### config.mk
export PLATFORM = ihp-sg13g2
export DESIGN_NAME = tone_beeper
export DESIGN_NICKNAME = d
export VERILOG_FILES = /design/src/rtl/beeper_pkg.sv /design/src/rtl/tone_div.sv /design/src/rtl/tone_beeper.sv
export SDC_FILE = /design/constraint.sdc
export NUM_CORES = 1
export LEC_CHECK = 0
export BUFFER_PORTS_ARGS = -buffer_cell sg13g2_buf_2
export CAP_MARGIN = 20
export CORE_ASPECT_RATIO = 1.1
export CORE_UTILIZATION = 45
export CTS_BUF_LIST = sg13g2_buf_8
export CTS_CLUSTER_DIAMETER = 60
export DETAILED_ROUTE_END_ITERATION = 6
export GPL_ROUTABILITY_DRIVEN = 0
export MAX_ROUTING_LAYER = Metal4
export PLACE_DENSITY_LB_ADDON = 0.2
export SLEW_MARGIN = 10
export SYNTH_ARGS = -nofsm -noshare
export SYNTH_HDL_FRONTEND = slang
export SYNTH_HIERARCHICAL = 1
export SYNTH_SLANG_ARGS = --single-unit
### constraint.sdc
create_clock -name iCLK -period 2.6 [get_ports iCLK]
set_clock_uncertainty 0.2 [all_clocks]
set_input_delay 0.26 -clock iCLK [delete_from_list [all_inputs] [get_ports iCLK]]
set_output_delay 0.26 -clock iCLK [all_outputs]
set_load 0.01 [all_outputs]
### src/rtl/beeper_pkg.sv
// rtl/beeper_pkg.sv - shared types and defaults for the tone beeper
package beeper_pkg;

    typedef enum logic [1:0] {
        IDLE = 2'd0,
        ON   = 2'd1,
        OFF  = 2'd2
    } beepState_t;

    localparam int unsigned DEF_DIV_W = 18;
    localparam int unsigned DEF_DUR_W = 24;
    localparam int unsigned DEF_CNT_W = 8;

    // A latched setting of zero is replaced by this value
    localparam int unsigned ZERO_CLAMP = 1;

endpackage

### src/rtl/tone_div.sv
// rtl/tone_div.sv - half-period divider producing the square-wave tone phase
module tone_div
    import beeper_pkg::*;
#(
    parameter int unsigned DIV_W = DEF_DIV_W
) (
    input  logic             iCLK,
    input  logic             iRST,
    input  logic             iCLR,
    input  logic             iEN,
    input  logic [DIV_W-1:0] iHALF,
    output logic             oTONE
);

    logic [DIV_W-1:0] divCnt;

    always_ff @(posedge iCLK) begin
        if (iRST || iCLR) begin
            divCnt <= '0;
            oTONE  <= 1'b0;
        end else if (iEN) begin
            if (divCnt == iHALF - DIV_W'(1)) begin
                divCnt <= '0;
                oTONE  <= ~oTONE;
            end else begin
                divCnt <= divCnt + DIV_W'(1);
            end
        end
    end

endmodule

### src/rtl/tone_beeper.sv
// rtl/tone_beeper.sv - programmable beep sequencer gating a square-wave tone
module tone_beeper
    import beeper_pkg::*;
#(
    parameter int unsigned DIV_W = DEF_DIV_W,
    parameter int unsigned DUR_W = DEF_DUR_W,
    parameter int unsigned CNT_W = DEF_CNT_W
) (
    input  logic             iCLK,
    input  logic             iRST,
    input  logic             iSTART,
    input  logic             iSTOP,
    input  logic [DIV_W-1:0] iHALF,
    input  logic [DUR_W-1:0] iON,
    input  logic [DUR_W-1:0] iOFF,
    input  logic [CNT_W-1:0] iCOUNT,
    output logic             oSOUND,
    output logic             oBUSY,
    output logic             oDONE
);

    beepState_t       state;
    logic [DIV_W-1:0] halfLat;
    logic [DUR_W-1:0] onLen;
    logic [DUR_W-1:0] offLen;
    logic [CNT_W-1:0] countLat;
    logic [DUR_W-1:0] durCnt;
    logic [CNT_W-1:0] beepCnt;
    logic             onLast;
    logic             offLast;
    logic             lastBeep;
    logic             stayOn;

    assign onLast   = (durCnt == onLen - DUR_W'(1));
    assign offLast  = (durCnt == offLen - DUR_W'(1));
    assign lastBeep = (countLat != '0) && (beepCnt == countLat - CNT_W'(1));
    // The divider is held clear whenever the next cycle is not a continuing ON cycle,
    // so its phase register is low outside ON and at the start of every beep.
    assign stayOn   = (state == ON) && !iSTOP && !onLast;

    tone_div #(
        .DIV_W(DIV_W)
    ) uToneDiv (
        .iCLK (iCLK),
        .iRST (iRST),
        .iCLR (!stayOn),
        .iEN  (state == ON),
        .iHALF(halfLat),
        .oTONE(oSOUND)
    );

    always_ff @(posedge iCLK) begin
        if (iRST) begin
            state    <= IDLE;
            oBUSY    <= 1'b0;
            oDONE    <= 1'b0;
            halfLat  <= '0;
            onLen    <= '0;
            offLen   <= '0;
            countLat <= '0;
            durCnt   <= '0;
            beepCnt  <= '0;
        end else begin
            oDONE <= 1'b0;
            case (state)
                IDLE: begin
                    if (iSTART && !iSTOP) begin
                        state    <= ON;
                        oBUSY    <= 1'b1;
                        halfLat  <= (iHALF == '0) ? DIV_W'(ZERO_CLAMP) : iHALF;
                        onLen    <= (iON == '0) ? DUR_W'(ZERO_CLAMP) : iON;
                        offLen   <= (iOFF == '0) ? DUR_W'(ZERO_CLAMP) : iOFF;
                        countLat <= iCOUNT;
                        durCnt   <= '0;
                        beepCnt  <= '0;
                    end
                end
                ON: begin
                    if (iSTOP) begin
                        state  <= IDLE;
                        oBUSY  <= 1'b0;
                        oDONE  <= 1'b1;
                        durCnt <= '0;
                    end else if (onLast) begin
                        durCnt  <= '0;
                        beepCnt <= beepCnt + CNT_W'(1);
                        if (lastBeep) begin
                            state <= IDLE;
                            oBUSY <= 1'b0;
                            oDONE <= 1'b1;
                        end else begin
                            state <= OFF;
                        end
                    end else begin
                        durCnt <= durCnt + DUR_W'(1);
                    end
                end
                OFF: begin
                    if (iSTOP) begin
                        state  <= IDLE;
                        oBUSY  <= 1'b0;
                        oDONE  <= 1'b1;
                        durCnt <= '0;
                    end else if (offLast) begin
                        state  <= ON;
                        durCnt <= '0;
                    end else begin
                        durCnt <= durCnt + DUR_W'(1);
                    end
                end
                default: begin
                    state <= IDLE;
                    oBUSY <= 1'b0;
                end
            endcase
        end
    end

endmodule

=== After elaboration in Yosys (flattened, before gate mapping) ===
Cells that the tools add are included.

* Add/sub/neg operators: 7
* Equality and inequality tests: 13
* Mux-type cells: 32
* Bitwise operators: 1
* Reduce and logical (&&, ||, !) cells: 21

{| class="wikitable"
|+ Operators with widths
! operator !! number
|-
| two-way mux 24 bit || 7
|-
| case mux 24 bit (3 select lines) || 1
|-
| == test 24 bit || 2
|-
| zero test 24 bit || 2
|-
| subtractor 24 x 1 -> 24 bit, second input constant || 2
|-
| two-way mux 18 bit || 2
|-
| adder 24 x 1 -> 24 bit, second input constant || 1
|-
| two-way mux 8 bit || 3
|-
| adder 18 x 1 -> 18 bit, second input constant || 1
|-
| == test 18 bit || 1
|-
| zero test 18 bit || 1
|-
| subtractor 18 x 1 -> 18 bit, second input constant || 1
|-
| case mux 8 bit (2 select lines) || 1
|-
| two-way mux 2 bit || 6
|-
| two-way mux 1 bit || 9
|-
| != test 3 bit, second input constant || 3
|-
| adder 8 x 1 -> 8 bit, second input constant || 1
|-
| == test 8 bit || 1
|-
| != test 2 bit, second input constant || 4
|-
| AND reduction 4 bit || 2
|-
| nonzero test 8 bit || 1
|-
| subtractor 8 x 1 -> 8 bit, second input constant || 1
|-
| case mux 2 bit (3 select lines) || 1
|-
| AND reduction 2 bit || 3
|-
| other kinds (12) || 17
|}

* Bits in registers: 129
* Bits of input ports: 78

=== Depth between registers and ports, before layout ===
Gate-level depths: netlist of the first run.

* Depth after elaboration: 7
* Depth in mapped cells: 17
* Depth with buffers taken out: 10

=== By module ===
Netlist of the first run, hierarchy kept.

{| class="wikitable"
|+ By module, submodules not included
! module !! times used !! cells each !! area each (um^2) !! sequential area each (um^2)
|-
| tone_beeper || 1 || 880 || 13,010.6 || 5,388.8
|-
| tone_div || 1 || 182 || 2,748.8 || 930.8
|}

=== Worst setup path after synthesis of the first run ===
OpenSTA, ideal clock, no wires.

* Kind: reg-to-reg
* Start: register onLen[0]
* End: register uToneDiv.divCnt[8]
* Setup time: 120 ps
* Arrival time: 1,912 ps
* Data required time: 2,280 ps
* Slack: 368 ps
* Cell stages (with the launch flop): 18
* Period minus slack after synthesis: 2,232 ps
* Path through: dfrbpq_1 buf_8 or4_1 buf_4 or4_1 buf_4 nor4_1 nor4_1 or4_1 buf_4 or3_1 buf_8 nand2_1 nor2_1 o21ai_1 buf_4 buf_16 nor2_2

* Word-level cells in the longest chain between the ends: 6

{| class="wikitable"
|+ Ends and longest elaborated chain
! what !! line !! RTL
|-
| start, declared || tone_beeper.sv:24 || <nowiki>logic [DUR_W-1:0] onLen;</nowiki>
|-
| start signal, assigned || tone_beeper.sv:71 || <nowiki>onLen <= (iON == '0) ? DUR_W'(ZERO_CLAMP) : iON;</nowiki>
|-
| subtractor 24 x 1 -> 24 bit || tone_beeper.sv:34 || <nowiki>assign onLast = (durCnt == onLen - DUR_W'(1));</nowiki>
|-
| == test 24 bit || tone_beeper.sv:34 ||
|-
| zero test 1 bit || tone_beeper.sv:39 || <nowiki>assign stayOn = (state == ON) && !iSTOP && !onLast;</nowiki>
|-
| logical AND 1 bit || tone_beeper.sv:39 ||
|-
| zero test 1 bit || tone_beeper.sv:46 || <nowiki>.iCLR (!stayOn),</nowiki>
|-
| logical OR 1 bit || tone_div.sv:18 || <nowiki>if (iRST || iCLR) begin</nowiki>
|-
| end signal, assigned || tone_div.sv:26 || <nowiki>divCnt <= divCnt + DIV_W'(1);</nowiki>
|-
| end, declared || tone_div.sv:15 || <nowiki>logic [DIV_W-1:0] divCnt;</nowiki>
|}

No other way between the ends.
A chain may end at the register's enable or synchronous reset.

=== Worst setup path in the final report of the first run ===
* Start: register onLen[0]
* End: register uToneDiv.divCnt[12]

Same word-level chain as after synthesis.

==> results of run 1 <==
[final timing paths]
| kind | from | cells past startpoint | slack (ns) | end |
|---|---|---|---|---|
| max | onLen[0]$_SDFFE_PP0P_ | 11 | 0.17 | uToneDiv/divCnt[12]$_SDFFE_PP0P_ |
| min | iOFF[0] | 3 | 0.02 | offLen[0]$_SDFFE_PP0P_ |
| max reg2reg | onLen[0]$_SDFFE_PP0P_ | 11 | 0.17 | uToneDiv/divCnt[12]$_SDFFE_PP0P_ |
| min reg2reg | offLen[23]$_SDFFE_PP0P_ | 2 | 0.11 | offLen[23]$_SDFFE_PP0P_ |
[cell type report]
type | count | area, um2 | area share
multi-input cells | 815 | 8340 | 0.431
flip-flops and latches | 129 | 6320 | 0.327
repair buffers | 214 | 2390 | 0.124
clock buffers | 49 | 1160 | 0.0598
tie cells | 129 | 936 | 0.0484
inverters | 33 | 180 | 0.00929
clock inverters | 1 | 5.44 | 0.000282
[routing by layer]
layer	up-vias	wire [um]
Metal1	4244	-
Metal2	3462	16400
Metal3	115	14200
Metal4	0	601
Metal5	-	0
[power breakdown]
part | total (mW) | switching (mW) | internal [mW]
clock | 2.05 | 0.673 | 1.38
combinational | 0.577 | 0.294 | 0.282
sequential | 2.82 | 0.0499 | 2.77
[cell usage in the layout, fill, tap and decap left out, types with 2 or more instances in the layout]
cell type,instances
buf_1,55
dlygate4sd3_1,76
a22oi_1,14
mux2_1,23
nand3b_1,13
nor2_2,15
and3_1,16
nor4_2,9
xor2_1,45
or2_1,5
nor3_2,2
nand2_1,184
nand4_1,25
inv_1,34
and2_1,11
buf_2,83
or3_1,13
nand2b_1,11
nor3_1,39
nor2_1,65
a21oi_1,104
nor4_1,42
a221oi_1,6
buf_8,49
dfrbpq_1,129
xnor2_1,49
o21ai_1,22
or4_1,14
a21o_1,10
nand3_1,34
and4_1,10
nor2b_1,31
tiehi,129
[sequential cells by signal, indices dropped and copies added (netlist names), 2 cells and up]
name             cells
beepCnt              8
countLat             8
durCnt              24
halfLat             18
offLen              24
onLen               24
state                2
uToneDiv/divCnt     18
[kinds of logic (layout without fill, tap and decap cells)]
| kind of cell | Yosys count | after routing | synth area share |
|---|---|---|---|
| compound gates | 156 | 156 | 0.0958 |
| xor+xnor | 94 | 94 | 0.0866 |
| mux | 23 | 23 | 0.0265 |
| buf+inv | 116 | 297 | 0.0691 |
| simple gates | 542 | 542 | 0.320 |
| other cells | 2 | 129 | 0.000921 |
| flops | 129 | 129 | 0.401 |
[timing repair]
| action | in CTS | in global routing |
|---|---|---|
| endpoints found under the hold margin | 73 | 0 |
| gates resized for setup | 0 | 1 |
| hold buffers | 76 | 0 |
| setup endpoints to repair | 0 | 1 |
[per-stage QoR]
stage / cells / worst slack (ns) / util / cell area (um2)
after global routing: 1370 / 0.0119 / 0.563 / 19300
after global placement: 1244 / 0.209 / 0.493 / 16900
after floorplan: 1189 / 0.368 / - / 16700
after CTS: 1370 / 0.157 / 0.563 / 19300
final: 1370 / 0.172 / 0.563 / 19300
after detailed placement: 1244 / 0.164 / 0.493 / 16900
[critical path, stage by stage, from the launching register on]
cell,delay [ns]
dfrbpq_1,0.22
or4_1,0.29
or4_1,0.30
nor4_1,0.18
nor4_1,0.09
or4_1,0.28
or3_1,0.20
nand2_1,0.07
nor2_1,0.05
o21ai_1,0.12
buf_2,0.23
nor2_2,0.06
==> metrics.txt, run 1 <==
status=finished with violations; failing checks=fanout limit; DR DRC count=0; maximum level of the CTS H-tree=5; clock latency on the worst-skew pair=0.31 ns; GR Layer Usage Metal3=0.138; Hold Vio Cnt, Final=0; largest net degree at the start of global routing=17; DR WL/cell=22.7 um; sequential cell area fraction in the yosys report=0.401; Final nets=1449; Top FF cell, synth=dfrbpq_1; TritonCTS clock tree=done; Worst-path clk slew=0.02 ns; via count=7821; Hold WS=0.0166 ns; Area Overhead vs Synth=22.6%; die area=49400 um2; share of cells above drive strength 1=0.118; Critical Path Source Type=flop; maximum vdd drop=0.0166 V; initial cell density of the core=0.459; synth top area cells=dfrbpq_1 (40%), nand2_1 (8.5%), a21oi_1 (6.0%); final setup fails=0; top cells by count, synth=nand2_1 (184), dfrbpq_1 (129), a21oi_1 (104); GRT Max-Usage Layer=Metal2; Critical Path AT=2.41 ns; global-route wire length before repair=50.0 mm; Tap Cells=0; Post-Syn Instances=1062; Worst Tran Pin Value=0.437 ns; Min-Delay Path Class=input pin to flop; CTS buffer count=49; Slew Viols, Final=0; RSZ-0062 raised after global routing=no; Die H=231 um; Metal4 usage=0.00131; CP Class=flop to flop; count leader, synth=nand2_1; 1st-pass router iterations=5; relative slew slack=0.826; drt via density=5.71; die width=213 um; PwrDens=282 nW/um2; synth unique cells=37; Root Driver=buf_8; Setup Total Neg Slack=0 ns; GRT Overall Usage=0.117; # IOs=81; Synth top area share=0.401; placed wire-length estimate=23.9 mm; synthesized area=15800 um2; CTS Sinks=129; Crit path required time=2.58 ns; Antenna diodes=0; max-fanout violation count=1; Seq cells post-synth=129; vias in the first global route=7969; Core Footprint=34300 um2; number of port buffers=80; fin crit share=0.934; Avg Inst Size Synth=14.8 um2; Initial DRC Count=377; worst-path fanout max=8; Final Critical Period=2.43 ns; initial antenna violation count=0; Fmax=0.412 GHz; total power=5.44 mW; fillcell total=1887; number of max-cap violations=0; Metal2 usage=0.206; total wire length=31.2 mm; Yosys warnings=4; postcts setup bufs=0; Clock Path Buffers=3; leading area contributor after synthesis=dfrbpq_1; antenna viol nets, final=0; leak pwr=1040 nW; # rows=51; gr ovfl total=0; CP endpoint kind=flop
Note: power is estimated with default switching activity, not from simulation.
==> run 2: changes to the inputs <==
==> constraint.sdc (replaced) <==
create_clock -name iCLK -period 2.9 [get_ports iCLK]
set_clock_uncertainty 0.2 [all_clocks]
set_input_delay 0.29 -clock iCLK [delete_from_list [all_inputs] [get_ports iCLK]]
set_output_delay 0.29 -clock iCLK [all_outputs]
set_load 0.01 [all_outputs]
==> run 2 against run 1 <==
Compared with the run above:
- the flow still finishes with violations (fanout limit)
- utilization shrank 0.10 points
- count of clock-buffer cells in the layout is the same
- fmax decreased by 1.9%
- non-clock buffer count fell by 3
- sequential share of layout area is 0.058 points higher
- global-route usage increased by 0.18 points
- register-to-register slack better by 0.25 ns
- flip-flop and latch count did not move
- clock power is 9.8% lower
- sequential power shrank 10%
- critical path depth unchanged
- critical endpoint is now uToneDiv/divCnt[15]$_SDFFE_PP0P_
- largest cell class unchanged
==> metrics.txt, run 2 (synthesized netlist as in run 1, its figures left out) <==
status=finished with violations; failing checks=fanout limit; Worst-path clk slew=0.03 ns; RSZ-0062 raised after global routing=no; Critical Path Source Type=flop; CP endpoint kind=flop; Worst Tran Pin Value=0.519 ns; final core utilization=0.562; relative slew slack=0.793; die width=213 um; antenna viol nets, final=0; number of max-cap violations=0; DR DRC count=0; final setup fails=0; max-fanout violation count=1; Slew Viols, Final=0; PwrDens=253 nW/um2; top flop regs=durCnt (24), offLen (24), onLen (24); placed inst area=16900 um2; placed wire-length estimate=24.1 mm; Fmax=0.404 GHz; Reg-to-Reg End=uToneDiv/divCnt[15]$_SDFFE_PP0P_; dpl ws=0.430 ns; drt via density=5.76; crit path max-delay cell type=or4_1; worst-path fanout max=8; Setup Total Neg Slack=0 ns; Crit path required time=2.88 ns; Hold Vio Cnt, Final=0; Antenna diodes=0; GRT Overall Usage=0.119; postcts setup bufs=0; Inst Count DP=1244; fin crit share=0.853; CP startpoint=onLen[0]$_SDFFE_PP0P_; # rows=51; CTS Sinks=129; CP Class=flop to flop; TritonCTS clock tree=done; via count=7871; commonest non-fill, non-tap cell in the layout=nand2_1; # IOs=81; die area=49400 um2; CP max stage delay=0.30 ns; initial antenna violation count=0; Reg2Reg Setup Slack=0.43 ns; total power=4.89 mW; Root Driver=buf_8; crit path cell chain=or4_1 -> or4_1 -> nor4_1 -> nor4_1 -> or4_1 -> or3_1 -> nand2_1 -> nor2_1 -> o21ai_1 -> buf_1 -> nor2_1; Die H=231 um; number of port buffers=80; CP Capture Point=uToneDiv/divCnt[15]$_SDFFE_PP0P_; largest net degree at the start of global routing=17; share of cells above drive strength 1=0.121; Hold WS=0.0126 ns; Clock Path Buffers=3; Critical Path AT=2.46 ns; clock latency on the worst-skew pair=0.31 ns; reg2reg start=onLen[0]$_SDFFE_PP0P_; final std cells w/o fill=1367; Initial DRC Count=344; vias in the first global route=7993; total wire length=31.6 mm; R2R cell count=11; Core Footprint=34300 um2; most frequent cell on the critical path=or4_1; Min-Delay Path Class=input pin to flop; Final nets=1446; leak pwr=1050 nW; 1st-pass router iterations=4; global-route wire length before repair=50.6 mm; Final Critical Period=2.47 ns; Tap Cells=0; Area Overhead vs Synth=22.4%; gr ovfl total=0; DR WL/cell=23.1 um; initial cell density of the core=0.459; final worst slack=0.425 ns; cell area after layout=19300 um2; CTS buffer count=49; maximum level of the CTS H-tree=5; maximum vdd drop=0.00537 V; most frequent cells in the layout=nand2_1 (184), dfrbpq_1 (129), tiehi (129)
==> run 2: cell count changes in the layout (fill, tap and decap cells not counted) <==
cell,previous run,this run
buf_4,0,1
buf_1,55,50
dlygate4sd3_1,76,73
buf_2,83,87
==> run 2: layout make-up <==
type	instances	area (um2)
tie	129	936
fill	1887	15000
sequential	129	6320
clock inverter	1	5.44
clock buffer	49	1160
inverter	33	180
timing repair buffer	211	2360
multi-input combinational	815	8340
==> run 2: metal layers <==
metal | wire length [um] | vias to the layer above | track usage
Metal1 | - | 4237 | -
Metal2 | 16600 | 3505 | 0.207
Metal3 | 14200 | 129 | 0.143
Metal4 | 701 | 0 | 0
Metal5 | 0 | - | -
==> run 2: where the power goes <==
group | switching (mW) | total [mW] | internal, mW
clock | 0.611 | 1.85 | 1.23
sequential | 0.0445 | 2.53 | 2.48
combinational | 0.266 | 0.520 | 0.254
==> run 2: how the worst min path moves through the flow <==
stage                                         from  cells after the start                        to
after floorplan           halfLat[17]$_SDFFE_PP0P_                      2  halfLat[17]$_SDFFE_PP0P_
after global placement     offLen[23]$_SDFFE_PP0P_                      2   offLen[23]$_SDFFE_PP0P_
after detailed placement   offLen[23]$_SDFFE_PP0P_                      2   offLen[23]$_SDFFE_PP0P_
after CTS                                 iOFF[22]                      3   offLen[22]$_SDFFE_PP0P_
after global routing                      iOFF[22]                      3   offLen[22]$_SDFFE_PP0P_
final                                     iOFF[22]                      3   offLen[22]$_SDFFE_PP0P_
==> run 2: repair_timing <==
action / 4_1_cts / 5_1_grt
endpoints found under the hold margin: 72 / 0
hold buffers: 73 / 0
gates resized for setup: 0 / 0
==> run 2: critical path: cells and delay by family, from the launching register on <==
kind                   cells  cell delay [ns]
AO/OA/AOI/OAI              1             0.09
flip-flops                 1             0.22
buffers and inverters      1             0.27
AND/OR/NAND/NOR            9             1.57
==> run 3: changes to the inputs <==
--- a/config.mk
+++ b/config.mk
@@ -7,8 +7,10 @@
 export LEC_CHECK = 0
 export BUFFER_PORTS_ARGS = -buffer_cell sg13g2_buf_2
 export CAP_MARGIN = 20
+export CELL_PAD_IN_SITES_DETAIL_PLACEMENT = 0
+export CELL_PAD_IN_SITES_GLOBAL_PLACEMENT = 2
 export CORE_ASPECT_RATIO = 1.1
-export CORE_UTILIZATION = 45
+export CORE_UTILIZATION = 44
 export CTS_BUF_LIST = sg13g2_buf_8
 export CTS_CLUSTER_DIAMETER = 60
 export DETAILED_ROUTE_END_ITERATION = 6
==> run 3 against run 2 <==
Compared with the run above:
- the flow still finishes with violations (fanout limit)
- first-iteration DRC count fell by 18%
- via count fell by 2.7%
- combinational power fell by 1%
- critical path type unchanged
- highest routed layer unchanged
==> metrics.txt, run 3 (synthesized netlist as in run 1, its figures left out) <==
TritonCTS clock tree=done; Die H=233 um; total wire length=31.7 mm; 1st-pass router iterations=4; fin crit share=0.884; via count=7659; placed inst area=16900 um2; Final Critical Period=2.56 ns; Worst-path clk slew=0.02 ns; cell area after layout=19300 um2; leak pwr=1100 nW; max-fanout violation count=1; Metal3 WL post-DR=14.3 mm; most frequent cells in the layout=nand2_1 (184), dfrbpq_1 (129), tiehi (129); maximum vdd drop=0.00705 V; CP Class=flop to flop; top flop regs=durCnt (24), offLen (24), onLen (24); status=finished with violations; CP endpoint kind=flop; postcts setup bufs=0; clock latency on the worst-skew pair=0.30 ns; gr ovfl total=0; GRT Overall Usage=0.118; share of cells above drive strength 1=0.119; Area Overhead vs Synth=22.3%; Clock Path Buffers=3; Fmax=0.390 GHz; # rows=52; Root Driver=buf_8; Worst Tran Pin Value=0.455 ns; Hold Vio Cnt, Final=0; Slew Viols, Final=0; global-route wire length before repair=51.1 mm; Final nets=1444; Critical Path Source Type=flop; Crit path required time=2.88 ns; largest net degree at the start of global routing=17; DR WL/cell=23.3 um; # IOs=81; CTS buffer count=49; drt via density=5.61; maximum level of the CTS H-tree=5; Antenna diodes=0; DR WL Metal4=448 um; RSZ-0062 raised after global routing=no; Initial DRC Count=281; PwrDens=254 nW/um2; Core Footprint=35400 um2; Critical Path AT=2.54 ns; vias in the first global route=8076; antenna viol nets, final=0; die area=50300 um2; die width=215 um; length of routed wiring on Metal2=17.0 mm; commonest non-fill, non-tap cell in the layout=nand2_1; initial antenna violation count=0; initial cell density of the core=0.445; worst-path fanout max=8; number of max-cap violations=0; Tap Cells=0; CTS Sinks=129; Setup Total Neg Slack=0 ns; Min-Delay Path Class=input pin to flop; DR DRC count=0; number of port buffers=80; placed wire-length estimate=24.6 mm; final setup fails=0; relative slew slack=0.819; failing checks=fanout limit
[run 3: cell types whose count changed in the layout (fill, tap and decap cells not counted)]
cell and change:
buf_8 +1, dlygate4sd3_1 -1, buf_2 -5, buf_1 +3
[run 3: power by group]
group          internal (mW)  switching, mW
Combinational          0.253          0.262
Sequential              2.48         0.0444
Clock                   1.23          0.612
Total                   3.97          0.918
[run 3: worst paths after layout]
kind                            cells past startpoint                               end                   start  slack, ns
worst max-delay path                               11  uToneDiv/divCnt[15]$_SDFFE_PP0P_   onLen[1]$_SDFFE_PP0P_       0.34
worst max register to register                     11  uToneDiv/divCnt[15]$_SDFFE_PP0P_   onLen[1]$_SDFFE_PP0P_       0.34
worst min register to register                      2            onLen[23]$_SDFFE_PP0P_  onLen[23]$_SDFFE_PP0P_       0.11
worst min-delay path                                3           offLen[22]$_SDFFE_PP0P_                iOFF[22]       0.03
[run 3: what timing repair did]
| action | in CTS | in global routing |
|---|---|---|
| hold buffers | 72 | 0 |
| setup endpoints to repair | 0 | 0 |
| resized for setup | 0 | 0 |
| endpoints found under the hold margin | 72 | 0 |
[run 3: area by class of cell]
cell class	count	area, um2
clock buffers	49	1160
clock inverters	1	5.44
fillers	2017	16100
inverters	33	180
multi-input cells	815	8340
flip-flops and latches	129	6320
tie cells	129	936
repair buffers	209	2340
[run 3: stage by stage]
step	setup slack, ns	total power [mW]	utilization	hold slack, ns	std cells
5_1_grt	0.161	5.07	0.545	0.0170	1365
4_1_cts	0.323	4.91	0.545	0.0195	1365
3_5_place_dp	0.332	3.00	0.479	0.101	1243
6_report	0.337	4.89	0.545	0.0268	1365
3_3_place_gp	0.395	2.99	0.479	0.0956	1243
2_1_floorplan	0.668	2.89	-	0.0855	1189
[run 3: critical path, cell delays in order (launching register included)]
cell and delay (ns):
dfrbpq_1 0.22, or4_1 0.30, or4_1 0.29, nor4_1 0.20
nor4_1 0.08, or4_1 0.29, or3_1 0.21, nand2_1 0.08
nor2_1 0.05, o21ai_1 0.17, buf_1 0.27, nor2_1 0.08
[run 3: layer usage]
| metal | track usage | vias to the layer above | share of wire |
|---|---|---|---|
| Metal1 | - | 4226 | - |
| Metal2 | 0.204 | 3365 | 0.53 |
| Metal3 | 0.144 | 68 | 0.45 |
| Metal4 | 0 | 0 | 0.014 |
| Metal5 | - | - | 0 |
